`config.mk`:
```
export PLATFORM = ihp-sg13g2
export DESIGN_NAME = du_rx_assembler
export DESIGN_NICKNAME = d
export VERILOG_FILES = /design/src/rtl/du_rx_assembler.sv
export SDC_FILE = /design/constraint.sdc
export NUM_CORES = 1
export LEC_CHECK = 0
export ABC_AREA = 1
export BUFFER_PORTS_ARGS = -buffer_cell sg13g2_buf_4
export CAP_MARGIN = 10
export CORE_ASPECT_RATIO = 2
export CORE_MARGIN = 20
export CORE_UTILIZATION = 55
export CTS_CLUSTER_SIZE = 8
export DETAILED_ROUTE_END_ITERATION = 12
export GPL_TIMING_DRIVEN = 1
export PLACE_DENSITY = 0.8
export SYNTH_ARGS = -nofsm -noshare
export SYNTH_HDL_FRONTEND = slang
export SYNTH_SLANG_ARGS = --single-unit
```
`constraint.sdc`:
```
create_clock -name i_clock -period 2.74 [get_ports i_clock]
set_input_delay 0.137 -clock i_clock [delete_from_list [all_inputs] [get_ports i_clock]]
set_output_delay 0.137 -clock i_clock [all_outputs]
set_load 0.03 [all_outputs]
```
`src/rtl/du_rx_assembler.sv`:
```
`default_nettype none
// ============================================================================
// Module   : du_rx_assembler
// Purpose  : Upstream stage of the debug-unit FSM. Turns UART byte strobes
//            into an instruction count, a stream of little-endian instruction
//            words (each one emitted as a one-cycle program-memory write), and
//            a handshaked operation-mode byte.
// Revision : 1.0 - initial release
// ----------------------------------------------------------------------------
// Ports
//   i_clock                 in   1        system clock, posedge
//   i_reset                 in   1        synchronous reset, active-low
//   i_rx_done               in   1        one-cycle strobe, i_rx_data valid
//   i_rx_data               in   N_BITS   received byte
//   i_mode_ack              in   1        debug unit consumed the mode byte
//   o_number_instructions   out  N_BITS   captured instruction count
//   o_ready_number_instr    out  1        level: count captured
//   o_instruction           out  NB_DATA  last assembled word
//   o_ready_full_inst       out  1        one-cycle pulse: write o_instruction
//   o_addr_instruction      out  ADDR_W   words committed so far (wraps)
//   o_ready_all_instr_send  out  1        level: every word received
//   o_mode_operate          out  N_BITS   captured mode byte
//   o_ready_mode_operate    out  1        level: mode valid until i_mode_ack
//   o_error                 out  1        sticky checksum error
//   o_state                 out  3        FSM state for debug
// Build option
//   DU_RX_CHECKSUM_EN : when defined, one XOR checksum byte follows the last
//                       instruction byte and o_error is live; otherwise the
//                       byte after the last instruction is the mode byte and
//                       o_error is tied low.
// ============================================================================
module du_rx_assembler #(
    parameter int NB_DATA = 32,
    parameter int N_BITS  = 8,
    parameter int N_BYTES = NB_DATA / N_BITS,
    parameter int ADDR_W  = 7
) (
    input  logic                i_clock,
    input  logic                i_reset,
    input  logic                i_rx_done,
    input  logic [N_BITS-1:0]   i_rx_data,
    input  logic                i_mode_ack,
    output logic [N_BITS-1:0]   o_number_instructions,
    output logic                o_ready_number_instr,
    output logic [NB_DATA-1:0]  o_instruction,
    output logic                o_ready_full_inst,
    output logic [ADDR_W-1:0]   o_addr_instruction,
    output logic                o_ready_all_instr_send,
    output logic [N_BITS-1:0]   o_mode_operate,
    output logic                o_ready_mode_operate,
    output logic                o_error,
    output logic [2:0]          o_state
);

    typedef enum logic [2:0] {
        GET_COUNT  = 3'd0,
        GET_WORD   = 3'd1,
        CHECK      = 3'd2,
        WAIT_MODE  = 3'd3,
        MODE_VALID = 3'd4
    } state_t;

    localparam int c_idx_w = (N_BYTES > 1) ? $clog2(N_BYTES) : 1;
    localparam logic [c_idx_w-1:0] c_last_idx = c_idx_w'(N_BYTES - 1);

    state_t                  r_state;
    state_t                  w_next_state;
    logic [c_idx_w-1:0]      r_byte_idx;
    // Holds the upper NB_DATA-N_BITS bits of the word being built; bytes
    // enter at the top and drift down, so the first byte ends up as the LSB.
    logic [NB_DATA-N_BITS-1:0] r_shift;
    logic [NB_DATA-1:0]      w_word;
    logic [NB_DATA-1:0]      r_instruction;
    logic [N_BITS-1:0]       r_count;
    logic [N_BITS-1:0]       r_words;
    logic [N_BITS-1:0]       w_words_next;
    logic [N_BITS-1:0]       r_mode;
    logic [ADDR_W-1:0]       r_addr;
    logic                    r_ready_num;
    logic                    r_full_pulse;
    logic                    r_all_sent;
    logic                    r_mode_ready;

    logic                    w_take_count;
    logic                    w_take_byte;
    logic                    w_word_done;
    logic                    w_last_word;
    logic                    w_take_mode;
    logic                    w_mode_clr;
`ifdef DU_RX_CHECKSUM_EN
    logic                    w_take_csum;
`endif

    assign w_word       = {i_rx_data, r_shift};
    assign w_words_next = r_words + 1'b1;

    // ------------------------------------------------------------------
    // State register
    // ------------------------------------------------------------------
    always_ff @(posedge i_clock) begin
        if (!i_reset) begin
            r_state <= GET_COUNT;
        end else begin
            r_state <= w_next_state;
        end
    end

    // ------------------------------------------------------------------
    // Next-state and datapath control
    // ------------------------------------------------------------------
    always_comb begin
        w_next_state = r_state;
        w_take_count = 1'b0;
        w_take_byte  = 1'b0;
        w_word_done  = 1'b0;
        w_last_word  = 1'b0;
        w_take_mode  = 1'b0;
        w_mode_clr   = 1'b0;
`ifdef DU_RX_CHECKSUM_EN
        w_take_csum  = 1'b0;
`endif
        case (r_state)
            GET_COUNT: begin
                if (i_rx_done) begin
                    w_take_count = 1'b1;
                    w_next_state = (i_rx_data == '0) ? WAIT_MODE : GET_WORD;
                end
            end
            GET_WORD: begin
                if (i_rx_done) begin
                    w_take_byte = 1'b1;
                    if (r_byte_idx == c_last_idx) begin
                        w_word_done = 1'b1;
                        w_last_word = (w_words_next == r_count);
                        if (w_last_word) begin
`ifdef DU_RX_CHECKSUM_EN
                            w_next_state = CHECK;
`else
                            w_next_state = WAIT_MODE;
`endif
                        end
                    end
                end
            end
`ifdef DU_RX_CHECKSUM_EN
            CHECK: begin
                if (i_rx_done) begin
                    w_take_csum  = 1'b1;
                    w_next_state = WAIT_MODE;
                end
            end
`endif
            WAIT_MODE: begin
                if (i_rx_done) begin
                    w_take_mode  = 1'b1;
                    w_next_state = MODE_VALID;
                end
            end
            MODE_VALID: begin
                // Strobes are dropped here, including one that coincides
                // with the ack.
                if (i_mode_ack) begin
                    w_mode_clr   = 1'b1;
                    w_next_state = WAIT_MODE;
                end
            end
            default: w_next_state = GET_COUNT;
        endcase
    end

    // ------------------------------------------------------------------
    // Datapath registers
    // ------------------------------------------------------------------
    always_ff @(posedge i_clock) begin
        if (!i_reset) begin
            r_byte_idx    <= '0;
            r_shift       <= '0;
            r_instruction <= '0;
            r_count       <= '0;
            r_words       <= '0;
            r_mode        <= '0;
            r_addr        <= '0;
            r_ready_num   <= 1'b0;
            r_full_pulse  <= 1'b0;
            r_all_sent    <= 1'b0;
            r_mode_ready  <= 1'b0;
        end else begin
            r_full_pulse <= 1'b0;
            if (w_take_count) begin
                r_count     <= i_rx_data;
                r_ready_num <= 1'b1;
                if (i_rx_data == '0) begin
                    r_all_sent <= 1'b1;
                end
            end
            if (w_take_byte) begin
                r_shift <= w_word[NB_DATA-1:N_BITS];
                if (w_word_done) begin
                    r_byte_idx <= '0;
                end else begin
                    r_byte_idx <= r_byte_idx + 1'b1;
                end
            end
            if (w_word_done) begin
                r_instruction <= w_word;
                r_full_pulse  <= 1'b1;
                r_addr        <= r_addr + 1'b1;
                r_words       <= w_words_next;
                if (w_last_word) begin
                    r_all_sent <= 1'b1;
                end
            end
            if (w_take_mode) begin
                r_mode       <= i_rx_data;
                r_mode_ready <= 1'b1;
            end
            if (w_mode_clr) begin
                r_mode_ready <= 1'b0;
            end
        end
    end

`ifdef DU_RX_CHECKSUM_EN
    // Running XOR over instruction bytes only; the count byte is excluded.
    logic [N_BITS-1:0] r_csum;
    logic              r_error;

    always_ff @(posedge i_clock) begin
        if (!i_reset) begin
            r_csum  <= '0;
            r_error <= 1'b0;
        end else begin
            if (w_take_byte) begin
                r_csum <= r_csum ^ i_rx_data;
            end
            if (w_take_csum && (i_rx_data != r_csum)) begin
                r_error <= 1'b1;
            end
        end
    end

    assign o_error = r_error;
`else
    assign o_error = 1'b0;
`endif

    assign o_number_instructions  = r_count;
    assign o_ready_number_instr   = r_ready_num;
    assign o_instruction          = r_instruction;
    assign o_ready_full_inst      = r_full_pulse;
    assign o_addr_instruction     = r_addr;
    assign o_ready_all_instr_send = r_all_sent;
    assign o_mode_operate         = r_mode;
    assign o_ready_mode_operate   = r_mode_ready;
    assign o_state                = r_state;

endmodule

`default_nettype wire

```
==> flow_summary.ini, run 1 <==
[global_routing]
overflow = 0
grt_pass1_wl_mm = 23.78
grt_usage_pct = 8.420
antenna_found_initial = 0
grt_max_degree = 17
grt_pass1_vias = 3582

[synth]
synth_cells = 485
yosysWarnings = 1
ys_seq_area_share_pct = 60.50
synth.distinct_cells = 23
synth_largest_area_cell = dfrbpq_1
synth.avg_cell_area_um2 = 16.03
synth_area_um2 = 7773
yosys.area.top_type_share_pct = 60.50
ys_ff_latch = 96
synth_area_leaders = dfrbpq_1 (61%), o21ai_1 (9.8%), nand2_1 (7.5%)

[clock_network]
htreeDepth = 4
cts_tree = done
cts_setup_buffers = 0
clkLatencyLatePin_ns = 0.30
clk_pin_slew_ns = 0.03
cts_buffers = 17
ctsRootBufferMaster = buf_8
clock_sinks = 96
clock_path_buffers = 2

[die]
rows = 43
core-area_um2 = 13580
start_util_pct = 57.26
n_tap_cell = 0
die_y_um = 208.1
die-width_um = 124.1
die_area_um2 = 25820
num_io_pins = 75

[sta]
fin_ws_ns = 1.111
fin_crit_ns = 1.629
finClkSkew_ns = 0.007847
setup_tns_ns = 0
slew_headroom_pct = 90.90
fanout_violations = 1
tightest_slew_ns = 0.2282
period_share_pct = 59.47
final_hold_viol_count = 0
rsz0062_at_grt = false
setup_viol = 0
fmaxAchievable_ghz = 0.6137
slew_violations = 0

[final_layout]
antennaDiodeCount = 0
layout-drive-gt1-share_pct = 15.42
layout_common_cells = dfrbpq_1 (96), tiehi (96), inv_1 (84), o21ai_1 (84), nand2_1 (80)
finalNetCount = 695
syn2layout_area_growth_pct = 33.19

[status]
status = complete, but fails checks
violations = max-fanout violations

[routing]
drtPass1Iterations = 4
routed_via_density = 5.336
wl_per_cell_um = 22.12
wirelength_mm = 15.07
vias = 3634
antenna_left = 0
route.detailed.drc = 0
dr.first_iter.drc_count = 262

[placed_design]
pre_cts_ws_ns = 1.122
place.gp.congestion = 0.5199
portBuffers = 73
hpwl_mm = 12.25

[critical_path]
startpoint_type = flop
crit_required_ns = 2.90
crit_type = flop to flop
rrSetupSlack_ns = 1.11
critical_path_arrival_ns = 1.79
worstSetupStartpoint = o_state[2]
path_max_fanout = 8
reg2reg_to = o_instruction[29]
end_kind = flop
r2r_start = o_state[2]
worstRegToRegCells = 13
timing.critical_path.to = o_instruction[29]

[job]
drv_cap = 0

[pwr]
cellLeakagePower_nw = 277.5
powerDensity_nw_per_um2 = 343.7
ir_drop_v = 0.003564

[hold_path]
worst_hold_path_type = primary input to flop
[synth_stat cells, drive strengths merged]
library cell and instances:
dfrbpq 96, a221oi 2, nor3 6, and2 2, o21ai 84, xnor2 2
buf 22, nand2b 3, nand4 2, tielo 1, nand2 85, inv 87
nor2b 7, nor2 22, nand3 18, tiehi 1, a21oi 45
[critical path: stages, from the launching register on]
cell,delay (ns)
dfrbpq_1,0.21
nor2_2,0.09
inv_2,0.05
nor2_2,0.06
inv_1,0.04
nor2_2,0.15
inv_4,0.06
nor2_2,0.08
inv_2,0.05
nor2_1,0.19
buf_1,0.19
buf_1,0.19
nand2_1,0.08
o21ai_1,0.06
[metal layers]
layer   wire length [µm]  part of all wire [%]  vias to the layer above  global-route usage [%]
Metal1                 -                     -                     1917                       -
Metal3              5233                    35                      109                   10.27
Metal4              1147                   7.6                        0                  0.2774
Metal5                 0                     0                        -                       0
Metal2              8684                    58                     1608                   25.32
[power breakdown]
group          total [mW]  switching (mW)  internal (mW)
clock network        1.27           0.394          0.873
registers            2.04          0.0374           2.00
logic               0.255           0.165         0.0901
[final cells by class]
class                   count  area, µm²
flip-flops and latches     96       4703
clock buffers              17      749.3
multi-input cells         278       2397
inverters                  87      482.6
repair buffers            106       1317
fillers                   570       3222
tie cells                  97      704.0
[through the flow]
stage                     total power, mW  hold slack [ns]  cell area [µm²]  std cells  util (%)
final                               3.558          0.03176            10350        681     76.26
after global routing                3.657         0.004002            10350        681     76.26
after CTS                           3.576         0.009756            10340        680     76.14
after detailed placement            2.303           0.2801             9571        662     70.50
after global placement              2.292           0.2737             9571        662     70.50
after floorplan                     2.200           0.2279             8462        580         -
[flip-flops by register name, summed over array words and instances, names as in the netlist]
| register | flops |
|---|---|
| o_instruction | 32 |
| r_shift | 24 |
| o_mode_operate | 8 |
| o_number_instructions | 8 |
| r_words | 8 |
| o_addr_instruction | 7 |
| o_state | 3 |
| r_byte_idx | 2 |
| o_ready_all_instr_send | 1 |
| o_ready_full_inst | 1 |
| o_ready_mode_operate | 1 |
| o_ready_number_instr | 1 |
[worst min path at each step]
stage | from | to | slack (ns) | cells after the start
2_1_floorplan | i_mode_ack | o_ready_mode_operate | 0.23 | 1
3_3_place_gp | r_shift[8] | o_instruction[8] | 0.27 | 2
3_5_place_dp | r_shift[4] | o_instruction[4] | 0.28 | 2
4_1_cts | i_rx_data[0] | o_instruction[24] | 0.01 | 3
5_1_grt | i_rx_data[4] | o_instruction[28] | 0.004 | 3
6_report | i_rx_data[3] | o_instruction[27] | 0.03 | 3
[logic make-up after synthesis]
| group | count (synthesis) | share of synthesized area, % |
|---|---|---|
| AO/OA/AOI/OAI | 131 | 15.43 |
| XOR/XNOR | 2 | 0.3735 |
| buffers and inverters | 109 | 8.473 |
| flip-flops | 96 | 60.50 |
| other | 2 | 0.1867 |
| AND/OR/NAND/NOR | 145 | 15.03 |
[repair_timing]
action	in CTS	in global routing
resized for setup	0	0
hold buffers	1	1
hold endpoints to repair	1	1
Note: power is estimated with default switching activity, not from simulation.
==> run 2: changes to the inputs <==
--- a/config.mk
+++ b/config.mk
@@ -5,7 +5,7 @@
 export SDC_FILE = /design/constraint.sdc
 export NUM_CORES = 1
 export LEC_CHECK = 0
-export ABC_AREA = 1
+export ABC_AREA = 0
 export BUFFER_PORTS_ARGS = -buffer_cell sg13g2_buf_4
 export CAP_MARGIN = 10
 export CORE_ASPECT_RATIO = 2
==> constraint.sdc (replaced) <==
create_clock -name i_clock -period 1.6 [get_ports i_clock]
set_input_delay 0.08 -clock i_clock [delete_from_list [all_inputs] [get_ports i_clock]]
set_output_delay 0.08 -clock i_clock [all_outputs]
set_load 0.03 [all_outputs]
==> flow_summary.ini, run 2 <==
[status]
status = complete, but fails checks
violations = max-fanout violations

[final_layout]
antennaDiodeCount = 0
fillerInstances = 617
finalNetCount = 687
post-route-util_pct = 76.03
syn2layout_area_growth_pct = 32.77
layout_common_cells = dfrbpq_1 (96), tiehi (96), nand2_1 (78)
largest_reg_flops = 32
layout-drive-gt1-share_pct = 14.41

[global_routing]
overflow = 0
grt_pass1_wl_mm = 25.90
grt_usage_pct = 8.908
grt_max_degree = 17
grt_pass1_vias = 3741
antenna_found_initial = 0

[sta]
setup_viol = 0
fin_ws_ns = 0.1979
timing.hold.ws_ns = 0.07650
finClkSkew_ns = 0.005488
fmaxAchievable_ghz = 0.7132
final_hold_viol_count = 0
fanout_violations = 1
setup_tns_ns = 0
fin_crit_ns = 1.402
slew_violations = 0
rsz0062_at_grt = false
slew_headroom_pct = 88.34
tightest_slew_ns = 0.2924
period_share_pct = 87.63

[pwr]
comb_power_share_pct = 5.0
p_sw_share_pct = 15.16
seqPwrFrac_pct = 57.5
ir_drop_v = 0.004188
p_sw_mw = 0.8762
internal_power_mw = 4.902
pwr-share-clk_pct = 37.5
finalPower_mw = 5.778
powerDensity_nw_per_um2 = 531.9
cellLeakagePower_nw = 286.3

[die]
n_tap_cell = 0
core-area_um2 = 14290
start_util_pct = 57.26
num_io_pins = 75
die-width_um = 126.3
die_y_um = 212.5
rows = 44
die_area_um2 = 26830

[synth]
synth_flop_cell = dfrbpq_1
ys_top_cells_by_count = dfrbpq_1 (96), nand2_1 (78), a21oi_1 (69)
synth_largest_area_cell = dfrbpq_1
synth.avg_cell_area_um2 = 17.67
synth.distinct_cells = 35
ys_ff_latch = 96
synth_area_um2 = 8183
synth_area_leaders = dfrbpq_1 (57%), a21oi_1 (7.6%), nand2_1 (6.9%)
ys_seq_area_share_pct = 57.47
yosysWarnings = 1
synth_cells = 463
yosys.area.top_type_share_pct = 57.47
synth.most_common_cell = dfrbpq_1

[hold_path]
worstHoldPathCells = 4
worst_hold_path_type = primary input to flop

[placed_design]
hpwl_mm = 12.83
place.gp.congestion = 0.5116
portBuffers = 73
pre_cts_ws_ns = 0.2458

[routing]
route.detailed.drc = 0
wl_per_cell_um = 24.71
drtPass1Iterations = 4
vias = 3815
routed_via_density = 5.669
dr.first_iter.drc_count = 204
dr_wl_metal3_mm = 6.030
wirelength_mm = 16.63
route.layer.metal2.wl_mm = 9.984
antenna_left = 0
metal4_length_um = 618

[clock_network]
cts_buffers = 17
cts_tree = done
clock_path_buffers = 2
ctsRootBufferMaster = buf_8
clkLatencyLatePin_ns = 0.30
post_cts_resized = 0
clock_sinks = 96
htreeDepth = 4
clk_pin_slew_ns = 0.03

[critical_path]
end_kind = flop
critical_path_arrival_ns = 1.57
crit_required_ns = 1.77
startpoint_type = flop
crit_type = flop to flop
worstRegToRegCells = 7
path_max_fanout = 8

[job]
drv_cap = 0
[run 2: critical path, cell delays in order, from the launching register on]
cell	delay (ns)
dfrbpq_1	0.23
nand2b_1	0.21
nor3_1	0.16
buf_2	0.17
buf_1	0.18
buf_1	0.16
nand2b_1	0.11
a21oi_1	0.06
[run 2: routing by layer]
| layer | track usage, % | vias to the layer above | share of wire, % |
|---|---|---|---|
| Metal5 | 0 | - | 0 |
| Metal4 | 0 | 0 | 3.7 |
| Metal3 | 11.04 | 119 | 36 |
| Metal2 | 26.53 | 1740 | 60 |
| Metal1 | - | 1956 | - |
[run 2: final timing paths]
path	from	to	slack [ns]
worst min register to register	r_shift[1]	o_instruction[1]	0.30
worst max register to register	o_state[1]	o_instruction[27]	0.20
worst max-delay path	o_state[1]	o_instruction[27]	0.20
worst min-delay path	i_mode_ack	o_ready_mode_operate	0.08
[run 2: kinds of logic (layout without fill, tap and decap cells)]
family	Yosys count	after routing	share of synthesized area [%]
buffers and inverters	37	152	4.124
xor gates and xnor gates	23	23	4.080
AOI/OAI and AO/OA	106	106	11.95
DFF	96	96	57.47
muxes	11	11	2.439
other	2	97	0.1774
and+or+nand+nor	188	188	19.76
[run 2: power groups by stage]
stage	Sequential (mW)	Combinational (mW)	Clock, mW
floorplan	3.36	0.153	0
global placement	3.35	0.262	0
detailed placement	3.35	0.266	0
CTS	3.32	0.283	2.20
global route	3.32	0.317	2.28
finish	3.32	0.290	2.17
[run 2: what timing repair did]
action	4_1_cts	5_1_grt
setup buffers	0	0
hold buffers	9	0
hold endpoints to repair	23	0
[run 2: cell type report]
cell class                 instances  area (µm²)  area share [%]
tie                               97       704.0           6.480
multi-input combinational        328        3128           28.79
inverter                           7       38.10          0.3507
sequential                        96        4703           43.29
timing repair buffer             128        1542           14.20
clock buffer                      17       749.3           6.897
[run 2: metrics by stage]
stage	instances	instance area (µm²)
6_report	673	10860
5_1_grt	673	10860
4_1_cts	673	10860
3_5_place_dp	647	9968
3_3_place_gp	647	9968
2_1_floorplan	558	8872
